File: src/rtl/qenc_pkg.sv
// Shared constants and helpers for the quadrature encoder counter.
// Latency: n/a (package of constants and pure functions).
// Backpressure: n/a.
package qenc_pkg;

    // PPR select codes
    localparam logic [3:0] PR_256  = 4'h0;
    localparam logic [3:0] PR_360  = 4'h4;
    localparam logic [3:0] PR_500  = 4'h8;
    localparam logic [3:0] PR_600  = 4'h9;
    localparam logic [3:0] PR_800  = 4'hC;
    localparam logic [3:0] PR_1024 = 4'hF;

    // Internal edge counter width: 4 edges per line, up to 1024 lines
    localparam int CNT_W = 12;

    // Classification of one A/B sample-to-sample transition
    typedef enum logic [1:0] {
        STEP_NONE = 2'd0,
        STEP_FWD  = 2'd1,
        STEP_REV  = 2'd2,
        STEP_ERR  = 2'd3
    } step_e;

    // Lines per revolution for a select code; unknown codes fall back to 1024
    function automatic logic [10:0] ppr_lookup(input logic [3:0] pr);
        logic [10:0] ppr;
        case (pr)
            PR_256:  ppr = 11'd256;
            PR_360:  ppr = 11'd360;
            PR_500:  ppr = 11'd500;
            PR_600:  ppr = 11'd600;
            PR_800:  ppr = 11'd800;
            default: ppr = 11'd1024;
        endcase
        return ppr;
    endfunction

    // Highest legal edge count (4*PPR-1) for a select code
    function automatic logic [CNT_W-1:0] count_max(input logic [3:0] pr);
        return CNT_W'((4 * int'(ppr_lookup(pr))) - 1);
    endfunction

    // Forward Gray order is 00 -> 01 -> 11 -> 10 -> 00 on {A,B}
    function automatic step_e decode_step(input logic [1:0] prev_ab, input logic [1:0] cur_ab);
        step_e s;
        s = STEP_NONE;
        if ((prev_ab ^ cur_ab) == 2'b11) begin
            s = STEP_ERR;
        end else if (prev_ab != cur_ab) begin
            case (prev_ab)
                2'b00:   s = (cur_ab == 2'b01) ? STEP_FWD : STEP_REV;
                2'b01:   s = (cur_ab == 2'b11) ? STEP_FWD : STEP_REV;
                2'b11:   s = (cur_ab == 2'b10) ? STEP_FWD : STEP_REV;
                default: s = (cur_ab == 2'b00) ? STEP_FWD : STEP_REV;
            endcase
        end
        return s;
    endfunction

endpackage

File: src/rtl/qenc_filter.sv
// Per-channel input conditioner: SYNC_STAGES-flop synchroniser, optional FILT_LEN glitch filter (QENC_GLITCH_FILTER_EN).
// Latency: SYNC_STAGES cycles, plus FILT_LEN cycles when the filter is built in.
// Backpressure: none; free-running sampler.
module qenc_filter #(
    parameter int SYNC_STAGES = 2,
    parameter int FILT_LEN    = 4
) (
    input  logic clk,
    input  logic rst_n,
    input  logic din,
    output logic dout
);

    // Reject nonsensical configurations at elaboration
    if (SYNC_STAGES < 2 || FILT_LEN < 1) begin : g_bad_param
        $error("qenc_filter: SYNC_STAGES must be >= 2 and FILT_LEN >= 1");
    end

    logic [SYNC_STAGES-1:0] sync_q, sync_d;
    logic                   synced;

    // Shift the asynchronous pin into the synchroniser chain
    always_comb begin
        sync_d = {sync_q[SYNC_STAGES-2:0], din};
    end

    // Synchroniser flops
    always_ff @(posedge clk or negedge rst_n) begin
        if (!rst_n) begin
            sync_q <= '0;
        end else begin
            sync_q <= sync_d;
        end
    end

    assign synced = sync_q[SYNC_STAGES-1];

`ifdef QENC_GLITCH_FILTER_EN
    localparam int CW = $clog2(FILT_LEN + 1);

    logic          filt_q, filt_d;
    logic [CW-1:0] cnt_q, cnt_d;

    // Count consecutive samples that disagree with the output; flip after FILT_LEN of them
    always_comb begin
        filt_d = filt_q;
        cnt_d  = '0;
        if (synced != filt_q) begin
            if (cnt_q == CW'(FILT_LEN - 1)) begin
                filt_d = synced;
            end else begin
                cnt_d = cnt_q + CW'(1);
            end
        end
    end

    // Filter state
    always_ff @(posedge clk or negedge rst_n) begin
        if (!rst_n) begin
            filt_q <= 1'b0;
            cnt_q  <= '0;
        end else begin
            filt_q <= filt_d;
            cnt_q  <= cnt_d;
        end
    end

    assign dout = filt_q;
`else
    assign dout = synced;
`endif

endmodule

File: src/rtl/quad_encoder_counter.sv
// Quadrature A/B/Z decoder: 4x edge counter with index homing, PPR wrap, direction and sticky error (QENC_GLITCH_FILTER_EN adds input filter).
// Latency: pin edge to Position/step is SYNC_STAGES+1 cycles (+FILT_LEN with the filter).
// Backpressure: none; every decoded edge is applied, step is a single-cycle pulse.
module quad_encoder_counter
    import qenc_pkg::*;
#(
    parameter int POS_W       = 10,
    parameter int SYNC_STAGES = 2,
    parameter int FILT_LEN    = 4
) (
    input  logic             clk,
    input  logic             reset,
    input  logic             enc_a,
    input  logic             enc_b,
    input  logic             enc_z,
    input  logic [3:0]       PR,
    input  logic             err_clr,
    output logic [POS_W-1:0] Position,
    output logic             dir,
    output logic             step,
    output logic             pos_valid,
    output logic             err
);

    logic a_s, b_s, z_s;

    qenc_filter #(.SYNC_STAGES(SYNC_STAGES), .FILT_LEN(FILT_LEN)) u_filt_a (
        .clk(clk), .rst_n(reset), .din(enc_a), .dout(a_s)
    );
    qenc_filter #(.SYNC_STAGES(SYNC_STAGES), .FILT_LEN(FILT_LEN)) u_filt_b (
        .clk(clk), .rst_n(reset), .din(enc_b), .dout(b_s)
    );
    qenc_filter #(.SYNC_STAGES(SYNC_STAGES), .FILT_LEN(FILT_LEN)) u_filt_z (
        .clk(clk), .rst_n(reset), .din(enc_z), .dout(z_s)
    );

    logic [CNT_W-1:0] count_q, count_d;
    logic [1:0]       prev_ab_q, prev_ab_d;
    logic [3:0]       pr_q, pr_d;
    logic             init_q, init_d;
    logic             z_prev_q, z_prev_d;
    logic             dir_q, dir_d;
    logic             step_q, step_d;
    logic             pos_valid_q, pos_valid_d;
    logic             err_q, err_d;

    logic [1:0]       ab;
    logic [CNT_W-1:0] cnt_max;
    logic             pr_change;
    logic             index_hit;
    step_e            st;

    assign ab = {a_s, b_s};

    // Decode the transition and resolve PR change > index > step priority
    always_comb begin
        init_d      = 1'b0;
        prev_ab_d   = ab;
        z_prev_d    = z_s;
        pr_d        = PR;
        count_d     = count_q;
        dir_d       = dir_q;
        step_d      = 1'b0;
        pos_valid_d = pos_valid_q;
        err_d       = err_q;

        cnt_max   = count_max(pr_q);
        pr_change = (PR != pr_q);
        index_hit = z_s && !z_prev_q && (ab == 2'b11);
        st        = decode_step(prev_ab_q, ab);

        if (err_clr) begin
            err_d = 1'b0;
        end

        if (pr_change) begin
            count_d     = '0;
            pos_valid_d = 1'b0;
        end

        // The first sample after reset only seeds prev_ab
        if (!init_q) begin
            if (st == STEP_ERR) begin
                err_d = 1'b1;
            end
            if (!pr_change) begin
                if (index_hit) begin
                    count_d     = '0;
                    pos_valid_d = 1'b1;
                end else if (st == STEP_FWD) begin
                    count_d = (count_q == cnt_max) ? '0 : count_q + CNT_W'(1);
                    dir_d   = 1'b1;
                    step_d  = 1'b1;
                end else if (st == STEP_REV) begin
                    count_d = (count_q == '0) ? cnt_max : count_q - CNT_W'(1);
                    dir_d   = 1'b0;
                    step_d  = 1'b1;
                end
            end
        end
    end

    // Decoder and counter state
    always_ff @(posedge clk or negedge reset) begin
        if (!reset) begin
            count_q     <= '0;
            prev_ab_q   <= 2'b00;
            pr_q        <= 4'h0;
            init_q      <= 1'b1;
            z_prev_q    <= 1'b0;
            dir_q       <= 1'b0;
            step_q      <= 1'b0;
            pos_valid_q <= 1'b0;
            err_q       <= 1'b0;
        end else begin
            count_q     <= count_d;
            prev_ab_q   <= prev_ab_d;
            pr_q        <= pr_d;
            init_q      <= init_d;
            z_prev_q    <= z_prev_d;
            dir_q       <= dir_d;
            step_q      <= step_d;
            pos_valid_q <= pos_valid_d;
            err_q       <= err_d;
        end
    end

    assign Position  = POS_W'(count_q[CNT_W-1:2]);
    assign dir       = dir_q;
    assign step      = step_q;
    assign pos_valid = pos_valid_q;
    assign err       = err_q;

endmodule

File: config.mk
export PLATFORM = asap7
export DESIGN_NAME = quad_encoder_counter
export DESIGN_NICKNAME = d
export VERILOG_FILES = /design/src/rtl/qenc_pkg.sv /design/src/rtl/qenc_filter.sv /design/src/rtl/quad_encoder_counter.sv
export SDC_FILE = /design/constraint.sdc
export NUM_CORES = 1
export LEC_CHECK = 0
export BUFFER_PORTS_ARGS = -buffer_cell BUFx2_ASAP7_75t_R
export CORE_MARGIN = 0.75
export CORE_UTILIZATION = 30
export CORNER = BC
export DETAILED_ROUTE_END_ITERATION = 10
export PLACE_DENSITY = 0.49
export SLEW_MARGIN = 20
export SYNTH_ARGS = -nofsm -noshare
export SYNTH_HDL_FRONTEND = slang
export SYNTH_SLANG_ARGS = --single-unit
File: constraint.sdc
# times in ps, capacitances in fF
create_clock -name clk -period 330 [get_ports clk]
set_input_delay 33 -clock clk [delete_from_list [all_inputs] [get_ports clk]]
set_output_delay 33 -clock clk [all_outputs]
set_load 1 [all_outputs]
==> flow_summary_export.csv, run 1 <==
group,metric,value,unit
sta,fmax,3850,MHz
clock_tree,clk_path_buf_depth,2,
drt,drcViolationCount,0,
clock_tree,htree_levels,2,
job,drv_cap,0,
die,num_rows,40,
drt,drt-total-wl,773,um
critical_path,r2r-end,"count_q[7]",
die,core_area,119,sq um
clock_tree,clk_pin_slew_worst_paths,16,ps
critical_path,crit_start,"pr_q[0]",
status,status,"completed",
critical_path,r2r-start,"pr_q[0]",
critical_path,path_max_fanout,11,
cells_and_area,synthToLayoutAreaGrowth,13.2,%
clock_tree,cts_tree,"built",
global_routing,grt_pass1_vias,2529,
clock_tree,post-cts-setup-buffers,0,
sta,period_needed,260,ps
drt,via_per_inst,6.50,
sta,slew_headroom,0.680,
die,die_x,12.5,um
critical_path,r2r_cells,6,
sta,drv_slew,0,
cells_and_area,fin_area,41.3,sq um
sta,clock_skew,3.04,ps
global_routing,overflow,0,
placement,dp_cells,384,
sta,setup-tns-final,0,ps
sta,fin_crit_sh,0.788,
sta,final_hold_viol_count,0,
clock_tree,clk_latency,42,ps
die,io_pins,24,
global_routing,grt_pass1_wl,1.25,mm
die,initial_utilization,0.307,
synth,netlist_instances,278,
global_routing,gr-usage-all-layers,0.0638,
synth,yosysWarningCount,1,
power_and_ir_drop,powerDensity,7820,nW/um^2
power_and_ir_drop,leakagePower,0.0225,uW
critical_path,r2r_slack,70,ps
min_path,hold_path.class,"in -> reg",
placement,place_ws,73.5,ps
placement,port_buffers,23,
sta,grt_setup_unrepaired,"no",
drt,ant_nets,0,
critical_path,start_kind,"flip-flop",
clock_tree,root_buffer,"BUFx4",
critical_path,endpoint,"count_q[7]",
placement,hpwl,588,um
synth,ys_types,42,
clock_tree,cts.sinks,30,
cells_and_area,nets,332,
synth,synth_area_per_cell,0.131,sq um
cells_and_area,insertedDiodeCount,0,
critical_path,worst-setup-path-type,"reg -> reg",
die,die_y,12.5,um
cells_and_area,layout_commonest_cell,"BUFx2",
placement,post_dp_cell_area,39.5,sq um
drt,dr.pass1.iters,3,
sta,setup_viol_count_final,0,
critical_path,worstSetupEndpointType,"flip-flop",
clock_tree,cts_made_buffers,5,
sta,worst_pin_slew,102,ps
drt,vias,2620,
drt,drt_iter0_drc,43,
power_and_ir_drop,vdd_drop_max,2.26,mV
cells_and_area,stdcell_count,403,
global_routing,grt_max_degree,31,
drt,wire_per_inst,1.92,um
critical_path,worstPathRequired,366,ps
cells_and_area,drive_gt1_frac,0.350,
synth,synth_seq_cells,30,
synth,syn_area,36.5,sq um
synth,ys_seq_area_frac,0.311,
cells_and_area,final_cell_mix,"34 x BUFx2, 30 x DFFASRHQNx1, 30 x TIEHIx1, 27 x AO21x1, 24 x INVx1",
die,die-area,157,sq um
sta,setup_ws,70.1,ps
placement,gp_congestion,0.554,
critical_path,crit_arrival,296,ps
worst min path at each step:
stage | depth (start not counted) | startpoint | to | slack, ps
2_1_floorplan | 0 | reset | init_q | 7
3_3_place_gp | 1 | u_filt_a.sync_q[0] | u_filt_a.sync_q[1] | 31
3_5_place_dp | 1 | u_filt_a.sync_q[0] | u_filt_a.sync_q[1] | 32
4_1_cts | 2 | PR[0] | pr_q[0] | 4
5_1_grt | 2 | PR[0] | pr_q[0] | 3
6_report | 2 | PR[0] | pr_q[0] | 5
cells by family after synthesis:
group	count (synthesis)	share of synthesized area
and+or+nand+nor	90	0.237
AOI/OAI and AO/OA	75	0.240
buffers and inverters	58	0.107
DFF	30	0.311
xor gates and xnor gates	23	0.101
other	2	0.00240
per-stage QoR:
step	utilization	total power, uW	hold slack, ps
final	0.347	323	4.89
after global routing	0.347	336	3.29
after CTS	0.347	327	4.45
after detailed placement	0.332	198	31.7
after global placement	0.332	198	31.1
after floorplan	-	183	7.21
Yosys cell counts:
cell type	instances	area, sq um
OA31x2	5	1.09
AO32x1	4	0.467
AND5x2	1	0.292
XOR2x2	9	1.44
OA222x2	1	0.175
AOI22x1	1	0.146
OA211x2	5	0.583
BUFx2	20	1.46
NOR2x1	13	1.14
NOR3x1	1	0.160
AO22x1	1	0.131
AO21x1	27	2.36
INVx2	3	0.175
AND5x1	1	0.117
OA21x2	9	0.919
XNOR2x1	1	0.175
AND3x1	15	1.31
AO21x2	1	0.102
OR5x1	4	0.467
TIELOx1	1	0.0437
INVx1	24	1.05
OR3x2	1	0.102
INVx3	1	0.0729
BUFx3	5	0.437
BUFx6f	5	0.729
AO211x2	1	0.233
NAND2x1	10	0.875
OR2x2	7	0.612
OAI21x1	10	1.17
OR4x1	5	0.510
AO221x1	2	0.292
DFFASRHQNx1	30	11.4
NAND3x1	1	0.160
XNOR2x2	13	2.08
AOI211x1	2	0.350
AOI21x1	4	0.467
TIEHIx1	1	0.0437
NAND2x2	1	0.146
AND4x1	10	1.02
OR3x1	11	0.962
AND2x2	9	0.787
OAI22x1	2	0.292
state kept, by name, summed over array words and instances (netlist names):
| register | flops |
|---|---|
| prev_ab_q | 2 |
| pr_q | 4 |
| u_filt_a.sync_q | 2 |
| u_filt_b.sync_q | 2 |
| init_q | 1 |
| pos_valid | 1 |
| z_prev_q | 1 |
| count_q | 12 |
| u_filt_z.sync_q | 2 |
| err | 1 |
| step | 1 |
| dir | 1 |
power by group:
part           switching (uW)  total, uW  leakage (uW)  internal, uW
Combinational            44.9       86.8        0.0184          41.8
Clock                    53.3        125      0.000826          71.9
Sequential               9.52        111       0.00329           102
Total                     108        323        0.0225           215
final cells by class:
cell class	instances	area (sq um)
Clock buffer	7	0.919
Clock inverter	1	0.0875
Fill cell	613	77.6
Inverter	28	1.30
Multi-Input combinational cell	188	21.1
Sequential cell	30	11.4
Tap cell	80	2.33
Tie cell	31	1.36
Timing Repair Buffer	38	2.83
layer usage:
metal	vias up	wire, um	track usage
M5	0	14	0.0127
M7	-	0	0
M2	1474	338	0.154
M1	1012	-	-
M3	115	378	0.129
M4	19	41	0.0146
M6	0	0	0
worst max-delay path, cell delays in order, from the launching register on:
cell and delay (ps):
DFFASRHQNx1 74, NAND2x2 18, OR5x1 34, OA211x2 28, OR4x1 44, OR3x1 31, AO221x1 23
what timing repair did:
action	4_1_cts	5_1_grt
hold endpoints to repair	8	0
endpoints found under the setup margin	0	0
hold buffers	11	0
gates resized for setup	0	0
(Power assumes the default switching activity.)
==> inputs of run 2 (changes only) <==
Settings changed: PLACE_DENSITY 0.49 to 0.5.
Clock period 330 ps to 230 ps, I/O delays scaled along.
==> run 2 against run 1 <==
Via count increased by 7.9%; utilization is 2.9 points higher; global-route usage increased by 0.31 points; combinational power is 66% higher; routed wire length increased by 5.7%; first-iteration DRC count up 33%; clock power grew 24%; maximum frequency rose by 15%; design area grew 8.4%; sequential share of layout area is 2.1 points lower.
==> flow_summary_export.csv, run 2 (synthesis results as in run 1) <==
group,metric,value,unit
global_routing,gr-usage-all-layers,0.0669,
power_and_ir_drop,p_comb_frac,0.318,
drt,drt-total-wl,817,um
power_and_ir_drop,seqPwrFrac,0.340,
min_path,whs_path_depth,3,
critical_path,r2r_slack,3,ps
die,core_area,119,sq um
clock_tree,clk_latency,42,ps
power_and_ir_drop,p_int,294,uW
status,status,"completed",
drt,ant_nets,0,
die,die-area,157,sq um
drt,dr.pass1.iters,2,
placement,hpwl,616,um
drt,drt_iter0_drc,57,
power_and_ir_drop,vdd_drop_max,3.05,mV
sta,whs,2.49,ps
critical_path,r2r_cells,6,
sta,setup-tns-final,0,ps
power_and_ir_drop,leakagePower,0.0268,uW
sta,grt_setup_unrepaired,"no",
drt,wire_per_inst,1.85,um
cells_and_area,final_cell_mix,"40 x BUFx2, 32 x BUFx3, 30 x DFFASRHQNx1, 30 x TIEHIx1, 27 x AO21x1",
sta,worst_pin_slew,108,ps
die,io_pins,24,
min_path,hold_path.class,"in -> reg",
clock_tree,htree_levels,2,
critical_path,worst-setup-path-type,"reg -> reg",
global_routing,grt_pass1_wl,1.30,mm
critical_path,path_depth,6,
critical_path,start_kind,"flip-flop",
cells_and_area,drive_gt1_frac,0.423,
power_and_ir_drop,power_frac_clock,0.342,
clock_tree,cts_tree,"built",
cells_and_area,largest_reg_flops,12,
global_routing,grt_max_degree,31,
critical_path,slowest_delay,53,ps
sta,fmax,4410,MHz
critical_path,worstSetupEndpointType,"flip-flop",
critical_path,crit_buf_inv,0,
die,die_x,12.5,um
power_and_ir_drop,finalPower,453,uW
cells_and_area,largest-register,"count_q",
critical_path,path_cells,"OR5x1 -> OR4x1 -> OR3x2 -> OR3x1 -> AOI21x1 -> AO21x2",
sta,period_needed,227,ps
cells_and_area,insertedDiodeCount,0,
power_and_ir_drop,netSwitchingFraction,0.352,
critical_path,crit_arrival,255,ps
sta,final_hold_viol_count,0,
critical_path,path_max_fanout,5,
cells_and_area,synthToLayoutAreaGrowth,22.6,%
job,drv_cap,0,
critical_path,crit_slowest_cell,"DFFASRHQNx1",
drt,drcViolationCount,0,
critical_path,cp_top_family,"simple AND/OR/NAND/NOR gates",
sta,setup_viol_count_final,0,
clock_tree,cts.sinks,30,
placement,port_buffers,23,
cells_and_area,top_regs,"count_q x12, pr_q x4",
placement,gp_congestion,0.583,
clock_tree,root_buffer,"BUFx4",
drt,vias,2828,
drt,via_per_inst,6.40,
cells_and_area,layout_commonest_cell,"BUFx2",
clock_tree,clk_pin_slew_worst_paths,17,ps
sta,fin_crit_sh,0.987,
cells_and_area,nets,371,
clock_tree,clk_path_buf_depth,2,
power_and_ir_drop,switching_power,160,uW
die,initial_utilization,0.307,
sta,clock_skew,2.65,ps
die,num_rows,40,
power_and_ir_drop,powerDensity,10100,nW/um^2
global_routing,overflow,0,
die,die_y,12.5,um
sta,slew_headroom,0.661,
critical_path,worstPathRequired,258,ps
global_routing,grt_pass1_vias,2631,
clock_tree,cts_made_buffers,5,
sta,drv_slew,0,
[run 2: metal layers]
layer	vias up	wire length (um)	track usage
M5	0	15	0.0151
M3	129	405	0.138
M4	14	56	0.0156
M7	-	0	0
M6	0	0	0
M1	1090	-	-
M2	1595	338	0.157
[run 2: area by class of cell]
type | count | area, sq um
Clock buffer | 6 | 0.685
Clock inverter | 2 | 0.146
Fill cell | 599 | 74.2
Inverter | 28 | 1.30
Multi-Input combinational cell | 188 | 21.2
Sequential cell | 30 | 11.4
Tap cell | 80 | 2.33
Tie cell | 31 | 1.36
Timing Repair Buffer | 77 | 6.44
[run 2: worst paths after layout]
path                               startpoint            endpoint
max                                count_q[3]         count_q[11]
min                                     enc_a  u_filt_a.sync_q[0]
max reg2reg                        count_q[3]         count_q[11]
min reg2reg                u_filt_a.sync_q[0]  u_filt_a.sync_q[1]
max in group asynchronous               reset              init_q
min in group asynchronous               reset             pr_q[0]
[run 2: per-stage QoR]
stage	setup WS, ps	instance area, sq um	utilization	cells
floorplan	0.535	37.8	-	307
global placement	6.32	42.0	0.353	410
detailed placement	4.43	42.0	0.353	410
CTS	1.80	44.0	0.370	435
global route	0.565	44.8	0.376	442
finish	3.06	44.8	0.376	442
[run 2: power groups by stage]
stage	sequential (uW)	clock (uW)	combinational, uW
final	154	155	144
after global routing	154	166	151
after CTS	155	160	140
after detailed placement	158	0	134
after global placement	158	0	133
after floorplan	157	0	106
[run 2: worst min-delay path: cells and delay by family]
family	cells	cell delay [ps]
buffers and inverters	3	34
[run 2: what timing repair did]
| action | in CTS | in global routing |
|---|---|---|
| endpoints found under the hold margin | 12 | 0 |
| resized for setup | 0 | 3 |
| endpoints found under the setup margin | 0 | 7 |
| setup buffers | 0 | 7 |
| hold buffers | 17 | 0 |
==> inputs of run 3 (changes only) <==
Settings changed: CORE_UTILIZATION 30 to 54, PLACE_DENSITY 0.5 to 0.79, SYNTH_HIERARCHICAL set to 1, SYNTH_MINIMUM_KEEP_SIZE set to 0.
==> run 3 against run 2 <==
The flow now finishes with violations (setup timing); sequential power is essentially flat; maximum frequency decreased by 3.5%; die area down 44%; via count fell by 7.8%; global-route usage increased by 3.0 points; non-clock buffer count down 3; area after synthesis fell by 8.8%; sequential share of layout area rose by 1.9 points; synthesized cell count shrank 8.6%; worst setup slack lost 8.2 ps; critical endpoint unchanged; largest cell class unchanged.
==> flow_summary_export.csv, run 3 <==
group,metric,value,unit
status,status,"complete, but fails checks",
status,violations,"setup timing",
critical_path,start_kind,"flip-flop",
power_and_ir_drop,powerDensity,10700,nW/um^2
sta,fin_crit_sh,1.02,
synth,netlist.top_cell.by_area,"DFFASRHQNx1",
sta,setup_viol_count_final,3,
critical_path,worst-setup-path-type,"reg -> reg",
die,core_area,59.2,sq um
global_routing,grt_pass1_vias,2309,
cells_and_area,largest_reg_flops,12,
clock_tree,clk_pin_slew_worst_paths,23,ps
clock_tree,clk_latency,38,ps
power_and_ir_drop,vdd_drop_max,3.47,mV
cells_and_area,multi_input_area,18.7,sq um
min_path,hold_path.class,"in -> reg",
drt,drt-total-wl,654,um
critical_path,r2r-end,"count_q[11]",
critical_path,crit_arrival,271,ps
synth,ys_seq_area_frac,0.342,
sta,fmax,4250,MHz
synth,synthXorXnorAreaFrac,0.101,
synth,yosysWarningCount,35,
critical_path,r2r_slack,-5,ps
power_and_ir_drop,finalPower,447,uW
synth,synth_compound_area_frac,0.204,
drt,drcViolationCount,0,
synth,synthSimpleGateAreaFrac,0.243,
global_routing,gr-usage-all-layers,0.0970,
sta,setup-tns-final,-9.20,ps
clock_tree,cts_made_buffers,5,
sta,drv_slew,0,
cells_and_area,drive_gt1_frac,0.469,
placement,gp_congestion,0.570,
synth,synth_most_common_cell,"DFFASRHQNx1",
die,die_y,9.35,um
drt,dr.pass1.iters,4,
global_routing,overflow,0,
drt,via_per_inst,6.60,
sta,setup_ws,-5.14,ps
die,io_pins,24,
critical_path,crit_start,"pr_q[2]",
synth,synthAdderAreaFrac,0,
drt,vias,2608,
cells_and_area,final_cell_mix,"44 x BUFx2, 31 x BUFx3, 30 x DFFASRHQNx1, 30 x TIEHIx1, 21 x INVx1",
job,drv_cap,0,
synth,ys_top_cells_by_area,"DFFASRHQNx1 34%, XNOR2x2 9.2%, OA21x2 4.6%, OR3x1 4.5%, BUFx2 3.7%",
critical_path,r2r-start,"pr_q[2]",
die,die-area,87.5,sq um
synth,synth_area_per_cell,0.131,sq um
synth,syn_area,33.3,sq um
cells_and_area,largest-register,"count_q",
drt,ant_nets,0,
cells_and_area,insertedDiodeCount,0,
critical_path,endpoint,"count_q[11]",
cells_and_area,ff_latch_area,11.4,sq um
placement,post_dp_cell_area,39.2,sq um
placement,place_ws,-3.32,ps
global_routing,grt_pass1_wl,1.07,mm
synth,async_flop_share,1.00,
cells_and_area,synthToLayoutAreaGrowth,25.0,%
sta,slew_headroom,0.687,
sta,period_needed,235,ps
drt,wire_per_inst,1.66,um
cells_and_area,top_regs,"count_q x12, pr_q x4",
clock_tree,cts.sinks,30,
global_routing,grt_max_degree,31,
placement,hpwl,500,um
synth,netlist.area_leader.share,0.342,
die,initial_utilization,0.563,
sta,final_hold_viol_count,0,
cells_and_area,nets,348,
clock_tree,root_buffer,"BUFx2",
sta,worst_pin_slew,100,ps
critical_path,worstPathRequired,266,ps
sta,grt_setup_unrepaired,"yes",
synth,synth_seq_cells,30,
cells_and_area,fill_cells,310,
critical_path,r2r_cells,8,
power_and_ir_drop,leakagePower,0.0261,uW
clock_tree,clk_path_buf_depth,2,
clock_tree,cts_tree,"built",
critical_path,path_max_fanout,11,
die,die_x,9.35,um
synth,synth_flop_cell,"DFFASRHQNx1",
sta,clock_skew,3.16,ps
synth,synth_comb_area_leader,"simple AND/OR/NAND/NOR gates",
drt,drt_iter0_drc,58,
placement,port_buffers,23,
critical_path,worstSetupEndpointType,"flip-flop",
clock_tree,htree_levels,2,
cells_and_area,final_util,0.703,
die,num_rows,28,
cells_and_area,fin_area,41.6,sq um
synth,synthTopCellsByCount,"30 x DFFASRHQNx1, 23 x INVx1, 19 x XNOR2x2",
synth,ys_types,40,
cells_and_area,layout_commonest_cell,"BUFx2",
synth,netlist_instances,254,
-- run 3: cell count changes in the layout (fill, tap and decap cells not counted), moves of 5 or more --
cell	change
XOR2x2	-7
OA21x2	+6
NOR2x1	-7
BUFx4	-5
AO21x1	-14
XNOR2x2	+6
-- run 3: logic make-up (layout without fill, tap and decap cells) --
| group | count (synthesis) | count (layout) |
|---|---|---|
| AND/OR/NAND/NOR | 84 | 84 |
| AO/OA/AOI/OAI | 61 | 61 |
| flip-flops | 30 | 30 |
| buffers and inverters | 53 | 112 |
| XOR/XNOR | 21 | 21 |
| other | 5 | 31 |
-- run 3: stage by stage --
stage / std cells / hold WS [ps]
detailed placement: 369 / 24.1
CTS: 394 / 4.29
global placement: 369 / 24.1
finish: 395 / 4.87
floorplan: 280 / -2.79
global route: 395 / 3.61
-- run 3: timing repair --
item	in CTS	in global routing
pin swaps	0	1
endpoints found under the setup margin	3	9
endpoints found under the hold margin	17	0
hold buffers	16	0
resized for setup	1	4
setup buffers	1	1
-- run 3: worst max-delay path: stages (launching register included) --
cell and delay [ps]:
DFFASRHQNx1 48, BUFx6f 21, INVx4 6, AND4x1 25
XNOR2x2 26, OR3x4 33, OA31x2 25, AO32x1 23
AO221x2 25
-- run 3: area by class of cell --
cell class | count | share of cell area
well taps | 56 | 0.0392
clock buffers | 7 | 0.0186
multi-input cells | 166 | 0.449
inverters | 30 | 0.0375
clock inverters | 1 | 0.00210
flip-flops and latches | 30 | 0.273
tie cells | 31 | 0.0326
repair buffers | 74 | 0.148
-- run 3: power breakdown --
group / leakage (uW) / internal [uW] / switching [uW]
Clock: 0.000663 / 80.7 / 75.1
Sequential: 0.00329 / 145 / 8.62
Combinational: 0.0221 / 71.3 / 66.4
-- run 3: per-layer routing --
| layer | part of all wire | global-route usage | up-vias | wire length [um] |
|---|---|---|---|---|
| M2 | 0.37 | 0.218 | 1413 | 243 |
| M6 | 0 | 0 | 0 | 0 |
| M5 | 0.017 | 0.0216 | 0 | 11 |
| M1 | - | - | 1005 | - |
| M7 | 0 | 0 | - | 0 |
| M3 | 0.50 | 0.200 | 175 | 328 |
| M4 | 0.11 | 0.0300 | 15 | 70 |
-- run 3: how the worst min path moves through the flow --
stage | to | slack (ps) | cells after the start | start
global placement | u_filt_b/sync_q[0] | 24 | 1 | enc_b
global route | u_filt_z/sync_q[0] | 4 | 3 | enc_z
finish | u_filt_z/sync_q[0] | 5 | 3 | enc_z
detailed placement | u_filt_z/sync_q[0] | 24 | 1 | enc_z
floorplan | init_q | -3 | 0 | reset
CTS | u_filt_z/sync_q[0] | 4 | 3 | enc_z
